### src/rtl/tt_tern_pkg.sv
// Shared definitions for the ternary weight loader: code points, FSM states and
// helpers that derive beat count and row-index width from the row geometry.
package tt_tern_pkg;

    localparam logic [1:0] TERN_ZERO    = 2'b00;
    localparam logic [1:0] TERN_POS     = 2'b01;
    localparam logic [1:0] TERN_NEG     = 2'b11;
    localparam logic [1:0] TERN_ILLEGAL = 2'b10;

    typedef enum logic [1:0] {
        ST_IDLE,
        ST_LOAD,
        ST_READY,
        ST_RUN
    } state_t;

    function automatic int calc_beats(input int row_bits, input int in_w);
        return (row_bits + in_w - 1) / in_w;
    endfunction

    function automatic int calc_idx_w(input int n);
        return (n <= 2) ? 1 : $clog2(n);
    endfunction

    function automatic logic tern_illegal(input logic [1:0] code);
        return code == TERN_ILLEGAL;
    endfunction

    // Signed value of a legal code; illegal codes read as zero.
    function automatic int tern_value(input logic [1:0] code);
        case (code)
            TERN_POS: return 1;
            TERN_NEG: return -1;
            default:  return 0;
        endcase
    endfunction

endpackage

### src/rtl/tt_beat_assembler.sv
// Collects IN_W-bit beats into one row. The final beat is not stored: it is
// merged straight into the row output so the row commits on its own edge.
module tt_beat_assembler #(
    parameter int IN_W     = 8,
    parameter int ROW_BITS = 28,
    parameter int BEATS    = 4
) (
    input  logic                clk,
    input  logic                rst,
    input  logic                clear,
    input  logic                accept,
    input  logic [IN_W-1:0]     beat,
    output logic [ROW_BITS-1:0] row,
    output logic                row_done
);

    localparam int CNT_W  = (BEATS <= 2) ? 1 : $clog2(BEATS);
    localparam int LAST_W = ROW_BITS - (BEATS - 1) * IN_W;

    logic [CNT_W-1:0] beat_cnt_q;
    logic             last_beat;

    assign last_beat = (beat_cnt_q == CNT_W'(BEATS - 1));
    assign row_done  = accept && last_beat;

    always_ff @(posedge clk) begin
        if (rst || clear) begin
            beat_cnt_q <= '0;
        end else if (accept) begin
            beat_cnt_q <= last_beat ? '0 : beat_cnt_q + 1'b1;
        end
    end

    genvar gi;
    generate
        for (gi = 0; gi < BEATS - 1; gi++) begin : g_slot
            logic [IN_W-1:0] slot_q;

            always_ff @(posedge clk) begin
                if (rst || clear) begin
                    slot_q <= '0;
                end else if (accept && beat_cnt_q == CNT_W'(gi)) begin
                    slot_q <= beat;
                end
            end

            assign row[gi*IN_W +: IN_W] = slot_q;
        end
    endgenerate

    // Bits of the last beat beyond ROW_BITS are dropped here.
    assign row[ROW_BITS-1 -: LAST_W] = beat[LAST_W-1:0];

endmodule

### src/rtl/tt_um_weight_loader.sv
// Loads MAX_OUT_LEN ternary weight rows over a narrow handshake bus, then
// streams them round-robin with their index while run_en is held high.
module tt_um_weight_loader
    import tt_tern_pkg::*;
#(
    parameter int IN_W        = 8,
    parameter int MAX_IN_LEN  = 14,
    parameter int MAX_OUT_LEN = 7,
    parameter int WIDTH       = 2,
    localparam int ROW_BITS   = WIDTH * MAX_IN_LEN,
    localparam int BEATS      = calc_beats(ROW_BITS, IN_W),
    localparam int IDX_W      = calc_idx_w(MAX_OUT_LEN)
) (
    input  logic                clk,
    input  logic                rst,
    input  logic                load_start,
    input  logic                in_valid,
    input  logic [IN_W-1:0]     in_data,
    output logic                in_ready,
    input  logic                run_en,
    output logic [ROW_BITS-1:0] row_out,
    output logic [IDX_W-1:0]    row_idx,
    output logic                row_valid,
    output logic                loaded,
    output logic                err
);

    localparam logic [IDX_W-1:0] LAST_ROW = IDX_W'(MAX_OUT_LEN - 1);

    state_t                state_q;
    logic [IDX_W-1:0]      row_cnt_q;
    logic [IDX_W-1:0]      ptr_q;
    logic [ROW_BITS-1:0]   row_out_q;
    logic [IDX_W-1:0]      row_idx_q;
    logic                  row_valid_q;
    logic                  loaded_q;
    logic                  err_q;
    logic [ROW_BITS-1:0]   mem_q [MAX_OUT_LEN];

    logic                  accept;
    logic [ROW_BITS-1:0]   asm_row;
    logic                  row_done;
    logic                  row_bad;

    assign in_ready = (state_q == ST_LOAD);
    // A restart owns its cycle: any beat offered alongside load_start is dropped.
    assign accept   = in_valid && in_ready && !load_start;

    tt_beat_assembler #(
        .IN_W     (IN_W),
        .ROW_BITS (ROW_BITS),
        .BEATS    (BEATS)
    ) u_asm (
        .clk      (clk),
        .rst      (rst),
        .clear    (load_start),
        .accept   (accept),
        .beat     (in_data),
        .row      (asm_row),
        .row_done (row_done)
    );

    genvar gi;
    generate
        if (WIDTH == 2) begin : g_chk
            logic [MAX_IN_LEN-1:0] field_bad;
            for (gi = 0; gi < MAX_IN_LEN; gi++) begin : g_field
                assign field_bad[gi] = tern_illegal(asm_row[gi*WIDTH +: WIDTH]);
            end
            assign row_bad = |field_bad;
        end else begin : g_nochk
            assign row_bad = 1'b0;
        end
    endgenerate

    always_ff @(posedge clk) begin
        if (rst) begin
            for (int i = 0; i < MAX_OUT_LEN; i++) begin
                mem_q[i] <= '0;
            end
        end else if (row_done) begin
            mem_q[row_cnt_q] <= asm_row;
        end
    end

    always_ff @(posedge clk) begin
        if (rst) begin
            state_q     <= ST_IDLE;
            row_cnt_q   <= '0;
            ptr_q       <= '0;
            row_out_q   <= '0;
            row_idx_q   <= '0;
            row_valid_q <= 1'b0;
            loaded_q    <= 1'b0;
            err_q       <= 1'b0;
        end else if (load_start) begin
            state_q     <= ST_LOAD;
            row_cnt_q   <= '0;
            ptr_q       <= '0;
            row_valid_q <= 1'b0;
            loaded_q    <= 1'b0;
            err_q       <= 1'b0;
        end else begin
            case (state_q)
                ST_IDLE: begin
                    row_valid_q <= 1'b0;
                end
                ST_LOAD: begin
                    if (row_done) begin
                        if (row_bad) begin
                            err_q <= 1'b1;
                        end
                        if (row_cnt_q == LAST_ROW) begin
                            row_cnt_q <= '0;
                            loaded_q  <= 1'b1;
                            state_q   <= ST_READY;
                        end else begin
                            row_cnt_q <= row_cnt_q + 1'b1;
                        end
                    end
                end
                ST_READY: begin
                    row_valid_q <= 1'b0;
                    if (run_en) begin
                        state_q   <= ST_RUN;
                        ptr_q     <= '0;
                        row_idx_q <= '0;
                    end
                end
                ST_RUN: begin
                    if (run_en) begin
                        row_out_q   <= mem_q[ptr_q];
                        row_idx_q   <= ptr_q;
                        row_valid_q <= 1'b1;
                        ptr_q       <= (ptr_q == LAST_ROW) ? '0 : ptr_q + 1'b1;
                    end else begin
                        state_q     <= ST_READY;
                        row_valid_q <= 1'b0;
                        ptr_q       <= '0;
                    end
                end
                default: begin
                    state_q <= ST_IDLE;
                end
            endcase
        end
    end

    assign row_out   = row_out_q;
    assign row_idx   = row_idx_q;
    assign row_valid = row_valid_q;
    assign loaded    = loaded_q;
    assign err       = err_q;

endmodule
### config.mk
export PLATFORM = ihp-sg13g2
export DESIGN_NAME = tt_um_weight_loader
export DESIGN_NICKNAME = d
export VERILOG_FILES = /design/src/rtl/tt_tern_pkg.sv /design/src/rtl/tt_beat_assembler.sv /design/src/rtl/tt_um_weight_loader.sv
export SDC_FILE = /design/constraint.sdc
export NUM_CORES = 1
export LEC_CHECK = 0
export BUFFER_PORTS_ARGS = -buffer_cell sg13g2_buf_1
export CORE_MARGIN = 18
export CORE_UTILIZATION = 61
export DETAILED_ROUTE_END_ITERATION = 8
export GPL_TIMING_DRIVEN = 1
export PLACE_DENSITY = 0.83
export SLEW_MARGIN = 20
export SYNTH_ARGS = -nofsm -noshare
export SYNTH_HDL_FRONTEND = slang
export SYNTH_SLANG_ARGS = --single-unit
### constraint.sdc
create_clock -name clk -period 1.6 [get_ports clk]
set_input_delay 0.32 -clock clk [delete_from_list [all_inputs] [get_ports clk]]
set_output_delay 0.32 -clock clk [all_outputs]
set_load 0.02 [all_outputs]
==> results of run 1 <==
[cells in the mapped netlist (all sizes together), types with 4 or more instances]
library cell	n
dfrbpq	292
nand2	194
buf	136
mux2	113
a21oi	104
nor2b	85
inv	64
mux4	56
o21ai	53
nor3	31
a21o	29
a22oi	28
nand2b	26
nand3	21
nor2	13
nor4	9
nand3b	5
or4	5
nand4	4
[worst paths after layout]
check,startpoint,endpoint,slack [ps],cells after the start
max,state_q[1],mem_q[6][3],150,8
min,in_valid,u_asm.beat_cnt_q[1],230,3
max reg2reg,state_q[1],mem_q[6][3],150,8
min reg2reg,row_out[7],row_out[7],290,2
[power by group]
| group | switching [mW] | internal, mW |
|---|---|---|
| sequential | 0.00232 | 9.89 |
| clock | 2.10 | 4.04 |
| combinational | 0.209 | 0.0436 |
| total | 2.31 | 14.0 |
[logic make-up (layout without fill, tap and decap cells)]
kind of cell / count (synthesis) / count (layout) / synth area share (%)
buffers and inverters: 201 / 360 / 8.08
AO/OA/AOI/OAI: 215 / 215 / 8.08
other: 1 / 292 / 0.0278
XOR/XNOR: 2 / 2 / 0.111
flip-flops: 292 / 292 / 54.7
multiplexers: 169 / 169 / 16.1
AND/OR/NAND/NOR: 398 / 398 / 12.9
[sequential cells by signal, summed over array words and instances, names as in the netlist]
register / count
row_cnt_q: 3
u_asm.beat_cnt_q: 2
loaded: 1
state_q: 2
row_valid: 1
row_idx: 3
mem_q: 224
row_out: 28
u_asm.g_slot.slot_q: 24
err: 1
ptr_q: 3
[through the flow]
step | util [%] | cells | worst slack, ps | hold WS, ps
2_1_floorplan | - | 1569 | 321 | 277
3_3_place_gp | 68.2 | 1678 | 30.7 | 285
3_5_place_dp | 68.2 | 1678 | 4.51 | 289
4_1_cts | 73.0 | 1728 | 175 | 205
5_1_grt | 73.0 | 1728 | 42.6 | 200
6_report | 73.0 | 1728 | 155 | 229
[critical path: stages, from the launching register on]
cell and delay, ps:
dfrbpq_1 190, nand3b_1 110, buf_2 120, buf_2 130, nor4_2 270, buf_4 220
buf_2 120, nand2_1 70, a21oi_1 80
[layer usage]
layer	up-vias	share of wire [%]	GRT usage, %
Metal5	-	0.10	0
Metal4	7	3.5	0.0816
Metal3	283	43	16.9
Metal2	4869	54	29.0
Metal1	5265	-	-
[final cells by class]
| type | instances | area [um2] |
|---|---|---|
| flip-flops and latches | 292 | 14300 |
| fillers | 1726 | 11400 |
| inverters | 64 | 348 |
| tie cells | 292 | 2120 |
| clock buffers | 49 | 2030 |
| clock inverters | 1 | 10.9 |
| repair buffers | 246 | 2260 |
| multi-input cells | 784 | 9710 |
[cells in the final DEF, fill, tap and decap left out, types with 2 or more instances in the layout]
cell type and instances:
a21o_1 29, a21oi_1 104, a22oi_1 28, buf_1 172, buf_16 40, buf_2 37
buf_4 22, buf_8 24, dfrbpq_1 292, inv_1 64, mux2_1 105, mux2_2 8
mux4_1 56, nand2_1 194, nand2b_1 26, nand3_1 21, nand3b_1 5, nand4_1 4
nor2_1 13, nor2b_1 85, nor3_1 31, nor4_1 4, nor4_2 5, o21ai_1 53
or2_1 2, or4_1 5, tiehi 292, xnor2_1 2
==> reports/results.ini, run 1 <==
[die]
start_util_pct = 62.0
core-area_um2 = 42100
rows = 54
die_x_um = 243
io_pins = 48
die_y_um = 243
fp.dieArea_um2 = 59000
num_tap_cells = 0

[power_and_ir_drop]
vdd.ir_drop.worst_mv = 8.86
leakage_nw = 911
power.density_nw_per_um2 = 529
fin_total_pwr_mw = 16.3

[critical_path]
startpoint_type = flop
critPathRequiredTime_ps = 1770
cp.arrival_ps = 1620
endpoint_kind = flop
crit_fanout = 8
path_class = reg -> reg

[grt]
grt-ovfl-total = 0
antenna_found_initial = 0
grt_pass1_wl_mm = 77.0
grt_max_degree = 9
first_global_vias = 10700
grtUsageTotal_pct = 11.2

[layout]
nNetsFinal = 1739
diodes = 0
area_delta_synth_final_pct = 17.8
drive_above_1_share_pct = 8.04
fin_area_um2 = 30800

[timing]
final.period_utilization_pct = 90.3
maxSlewViolCount = 0
max-slew-margin-rel_pct = 88.0
min_period_ps = 1450
clock-skew-final_ps = 11.6
fmax_mhz = 692
setup-violations-final = 0
rsz0062_at_grt = false
hold_viol = 0
setup_tns_ps = 0
worst_slew_pin_slew_ps = 302
drv_fanout = 0

[placed_design]
gp_congestion = 0.469
hpwl_mm = 36.4
place_area_um2 = 28700
portBuffers = 47

[clock_network]
postCtsSetupBuffers = 0
clk_pin_slew_ps = 30
numClockSinks = 292
cts_resized = 0
clock_latency_ps = 310
htreeDepth = 3
root_buffer = buf_8
numCtsBuffers = 46
hold_buffers = 0
clock_path_buffers = 3
cts_tree = built

[routing]
antenna_left = 0
routed_wl_mm = 49.3
routed-wl-metal3_mm = 20.9
num_vias = 10400
drt-metal2-wl_mm = 26.5
wl_metal4_mm = 1.74
first_pass_iters = 5
routed_via_density = 6.03
first_iter_violations = 619
wl_per_cell_um = 28.5
drcViolationCount = 0

[logic_synthesis]
syn_area_per_cell_um2 = 20.4
yosys_warnings = 1
synth_cells = 1278
yosys.area.top_type = dfrbpq_1
synth_top_area_share_pct = 54.7
syn_area_um2 = 26100
ys_ff_latch = 292
yosysUniqueCellTypes = 33
synthTopCellsByArea = dfrbpq_1 55%, mux4_1 8.2%, mux2_1 7.3%
ys_seq_area_share_pct = 54.7
synth-main-ff-cell = dfrbpq_1

[min_path]
hold_path_class = in -> reg

[outcome]
outcome = finished, final reports clean

[job]
cap_viol_max_count = 0

Power figures use the tool's default switching activity.
==> run 2, diff against run 1 <==
ABC_AREA = 1   (was unset)
==> reports/results.ini, run 2 <==
[clock_network]
hold_buffers = 0
numClockSinks = 292
clock_latency_ps = 310
numCtsBuffers = 46
cts_tree = built
clk_pin_slew_ps = 20
root_buffer = buf_8
htreeDepth = 3
clock_path_buffers = 3

[routing]
routed_wl_mm = 60.4
num_vias = 13300
drcViolationCount = 0
antenna_left = 0
first_pass_iters = 5
first_iter_violations = 941
routed_via_density = 5.86
wl_per_cell_um = 26.6

[critical_path]
crit_start = u_asm.beat_cnt_q[0]
startpoint_type = flop
reg2reg_depth = 10
path_class = reg -> reg
r2r-end = mem_q[1][25]
crit_fanout = 8
critPathRequiredTime_ps = 1790
r2r_setup_slack_ps = 120
crit_end = mem_q[1][25]
endpoint_kind = flop
rr_startpoint = u_asm.beat_cnt_q[0]
cp.arrival_ps = 1660

[layout]
drive_above_1_share_pct = 6.30
largest_reg_flops = 224
nNetsFinal = 2281
final_cell_mix = 425 x nand2_1, 292 x dfrbpq_1, 292 x tiehi
area_delta_synth_final_pct = 20.0
fin_util_pct = 75.0
mostFrequentLayoutCell = nand2_1
fin_area_um2 = 31800
num-fill-cells = 1860
regMostFlops = mem_q
diodes = 0

[timing]
min_period_ps = 1480
rsz0062_at_grt = false
hold_slack_ps = 222
drv_fanout = 0
fmax_mhz = 677
setup-violations-final = 0
maxSlewViolCount = 0
worst_slew_pin_slew_ps = 382
final.period_utilization_pct = 92.3
hold_viol = 0
max-slew-margin-rel_pct = 84.8
clock-skew-final_ps = 8.02

[job]
cap_viol_max_count = 0

[logic_synthesis]
yosysUniqueCellTypes = 24
ys_top_cells_by_count = 426 x nand2_1, 292 x dfrbpq_1, 218 x nand3_1, 166 x inv_1, 163 x o21ai_1
syn_area_per_cell_um2 = 14.8
ys_seq_area_share_pct = 54.0
synth_top_area_share_pct = 54.0
yosys_warnings = 1
synth-main-ff-cell = dfrbpq_1
synth_cells = 1790
post-synth-top-count-cell = nand2_1
yosys.area.top_type = dfrbpq_1
syn_area_um2 = 26500
synthTopCellsByArea = dfrbpq_1 54%, nand2_1 12%, nand3_1 7.5%
ys_ff_latch = 292

[grt]
grtUsagemetal3_pct = 20.8
first_global_vias = 13000
antenna_found_initial = 0
grt.metal4_usage_pct = 1.02
busiest_layer = Metal2
grt-ovfl-total = 0
grt_max_degree = 9
grt_pass1_wl_mm = 91.9
grt_use_metal2_pct = 32.7
grtUsageTotal_pct = 13.3

[die]
num_tap_cells = 0
start_util_pct = 62.5
core-area_um2 = 42400
io_pins = 48
rows = 54
die_x_um = 244
die_y_um = 244
fp.dieArea_um2 = 59700

[placed_design]
place_area_um2 = 29700
portBuffers = 47
hpwl_mm = 46.9
gp_congestion = 0.484

[power_and_ir_drop]
leakage_nw = 852
power.density_nw_per_um2 = 514
vdd.ir_drop.worst_mv = 17.1

[outcome]
outcome = finished, final reports clean

[min_path]
hold_path_class = in -> reg

==> run 2: cell count changes in the layout (fill, tap and decap cells not counted), sizes merged, moves of 51 or more <==
| cell | previous run | this run |
|---|---|---|
| mux2 | 113 | 0 |
| nor2b | 85 | 34 |
| mux4 | 56 | 0 |
| nand2b | 26 | 86 |
| inv | 65 | 172 |
| o21ai | 53 | 163 |
| nand3 | 21 | 218 |
| nor2 | 13 | 89 |
| nand2 | 194 | 430 |
==> run 2: per-layer routing <==
| layer | wire (um) | part of all wire [%] |
|---|---|---|
| Metal2 | 29400 | 49 |
| Metal4 | 4740 | 7.9 |
| Metal5 | 145 | 0.24 |
| Metal3 | 26100 | 43 |
==> run 2: worst min-delay path by stage <==
stage | start | to | depth (start not counted)
after floorplan | mem_q[1][10] | mem_q[1][10] | 2
final | in_data[7] | u_asm.g_slot[1].slot_q[7] | 3
after CTS | in_data[7] | u_asm.g_slot[1].slot_q[7] | 3
after global placement | mem_q[1][16] | mem_q[1][16] | 2
after global routing | in_data[7] | u_asm.g_slot[1].slot_q[7] | 3
after detailed placement | mem_q[1][17] | mem_q[1][17] | 2
==> run 2: cells by family after synthesis <==
kind of cell | share of synthesized area, %
other | 0.0274
buffers and inverters | 8.31
DFF | 54.0
AOI/OAI and AO/OA | 10.1
and+or+nand+nor | 27.6
==> run 2: worst max-delay path, cell delays in order (launching register included) <==
cell and delay [ps]:
dfrbpq_1 220, nand2_1 110, nor3_2 150, buf_2 160, inv_1 80, nor2_1 100, a21oi_1 150, buf_2 150
buf_2 130, nand2_1 50, nand2_1 50
==> run 2: final cells by class <==
class | count | area, um2 | area share (%)
sequential | 292 | 14300 | 45.0
multi-input combinational | 1192 | 9990 | 31.4
timing repair buffer | 273 | 2400 | 7.54
tie | 292 | 2120 | 6.66
clock buffer | 49 | 2030 | 6.37
inverter | 171 | 947 | 2.98
clock inverter | 1 | 10.9 | 0.0342
==> run 2: metrics by stage <==
stage	total power, mW	std cells	TNS (ps)	worst slack [ps]
floorplan	10.1	2081	0	335
global placement	10.2	2218	0	45.6
detailed placement	10.2	2220	-278	-64.7
CTS	16.3	2270	0	68.4
global route	16.6	2270	0	34.8
finish	16.3	2270	0	123
==> run 2: report_power, final <==
part           switching (mW)  internal [mW]
sequential             0.0147           9.85
clock                    2.15           4.04
combinational           0.228         0.0558
==> run 2: what timing repair did <==
action / in CTS / in global routing
setup endpoints to repair: 0 / 14
setup buffers: 0 / 0
gates resized for setup: 0 / 4
==> run 3, diff against run 2 <==
CORE_UTILIZATION = 35   (was 61)
PLACE_DENSITY = 0.52   (was 0.83)
clock period = 1.5 ns   (was 1.6 ns; I/O delays follow)
==> reports/results.ini, run 3 (synthesis results as in run 2) <==
[layout]
num-fill-cells = 4665
area_delta_synth_final_pct = 22.8
multiInputGateArea_um2 = 9990
regArea_um2 = 14300
diodes = 0
mostFrequentLayoutCell = nand2_1
regMostFlops = mem_q
final_cell_mix = 424 x nand2_1, 292 x dfrbpq_1, 292 x tiehi
largest_reg_flops = 224
drive_above_1_share_pct = 7.87
nNetsFinal = 2324

[timing]
maxSlewViolCount = 0
min_period_ps = 1410
final.period_utilization_pct = 93.7
clock-skew-final_ps = 11.1
fmax_mhz = 712
setup-violations-final = 0
worst_slew_pin_slew_ps = 334
hold_slack_ps = 194
drv_fanout = 0
rsz0062_at_grt = false
max-slew-margin-rel_pct = 86.7
hold_viol = 0

[grt]
grt_max_degree = 9
grtUsageTotal_pct = 8.77
first_global_vias = 13100
antenna_found_initial = 0
grt_pass1_wl_mm = 96.9
grt-ovfl-total = 0

[power_and_ir_drop]
leakage_nw = 2770
power.density_nw_per_um2 = 539
vdd.ir_drop.worst_mv = 21.2
fin_total_pwr_mw = 17.5

[critical_path]
endpoint_kind = flop
cpMostUsedCell = buf_2
cp_cell_sequence = nand2_2 -> nor3_2 -> buf_1 -> nand4_1 -> buf_2 -> buf_2 -> buf_2 -> nand3_1 -> nand2_1
critPathMaxStageDelay_ps = 220
path_class = reg -> reg
startpoint_type = flop
crit_slowest_cell = dfrbpq_1
critPathRequiredTime_ps = 1700
crit_fanout = 8
cp.arrival_ps = 1610

[die]
core-area_um2 = 74700
start_util_pct = 35.5
rows = 72
die_x_um = 311
io_pins = 48
die_y_um = 311
num_tap_cells = 0
fp.dieArea_um2 = 96800

[min_path]
hold_path_class = in -> reg

[placed_design]
hpwl_mm = 51.6
gp_congestion = 0.458
portBuffers = 47

[clock_network]
htreeDepth = 3
numCtsBuffers = 46
clock_latency_ps = 330
clock_path_buffers = 3
root_buffer = buf_8
numClockSinks = 292
clk_pin_slew_ps = 30
cts_tree = built

[routing]
routed_via_density = 5.49
wl_per_cell_um = 28.3
num_vias = 12700
first_iter_violations = 633
routed_wl_mm = 65.4
antenna_left = 0
drcViolationCount = 0
first_pass_iters = 5

[outcome]
outcome = finished, final reports clean

[job]
cap_viol_max_count = 0

## run 3: through the flow
stage	setup WS (ps)	TNS (ps)	util [%]	std cells	instance area [um2]
3_3_place_gp	-104	-3460	40.8	2260	30500
3_5_place_dp	-132	-4400	40.8	2262	30500
2_1_floorplan	255	0	-	2081	28600
6_report	94.6	0	43.5	2313	32500
5_1_grt	3.17	0	43.5	2313	32500
4_1_cts	9.69	0	43.5	2313	32500
## run 3: timing repair
item / in CTS / in global routing
hold buffers: 0 / 0
cloned: 0 / 0
pin swaps: 0 / 1
resized for setup: 1 / 7
setup endpoints to repair: 27 / 144
setup buffers: 1 / 0
## run 3: final cells by class
class                      instances  area share [%]
sequential                       292            44.0
multi-input combinational       1192            30.7
timing repair buffer             316            9.65
tie                              292            6.51
clock buffer                      49            6.23
inverter                         171            2.91
clock inverter                     1          0.0335
## run 3: worst max-delay path, delay by kind of cell, from the launching register on
family        cells  cell delay, ps
flops             1             220
simple gates      5             500
buf+inv           4             560
## run 3: path summary, 6_finish.rpt
check	end	start	slack, ps	depth (start not counted)
setup / recovery	mem_q[4][20]	u_asm.beat_cnt_q[0]	90	9
hold / removal	u_asm.g_slot[1].slot_q[7]	in_data[7]	190	3
setup reg to reg	mem_q[4][20]	u_asm.beat_cnt_q[0]	90	9
hold reg to reg	mem_q[2][17]	mem_q[2][17]	290	2
## run 3: routing by layer
metal   vias up  part of all wire [%]  wire length (um)  global-route usage [%]
Metal5        -                 0.060                39                  0.0316
Metal2     5712                    50             32700                    20.2
Metal1     6764                     -                 -                       -
Metal4        6                   2.3              1520                  0.0875
Metal3      225                    48             31100                    15.2
## run 3: power by group
part / switching (mW) / internal, mW / total, mW
clock network: 2.38 / 4.31 / 6.69
registers: 0.0151 / 10.5 / 10.5
logic: 0.242 / 0.0802 / 0.322
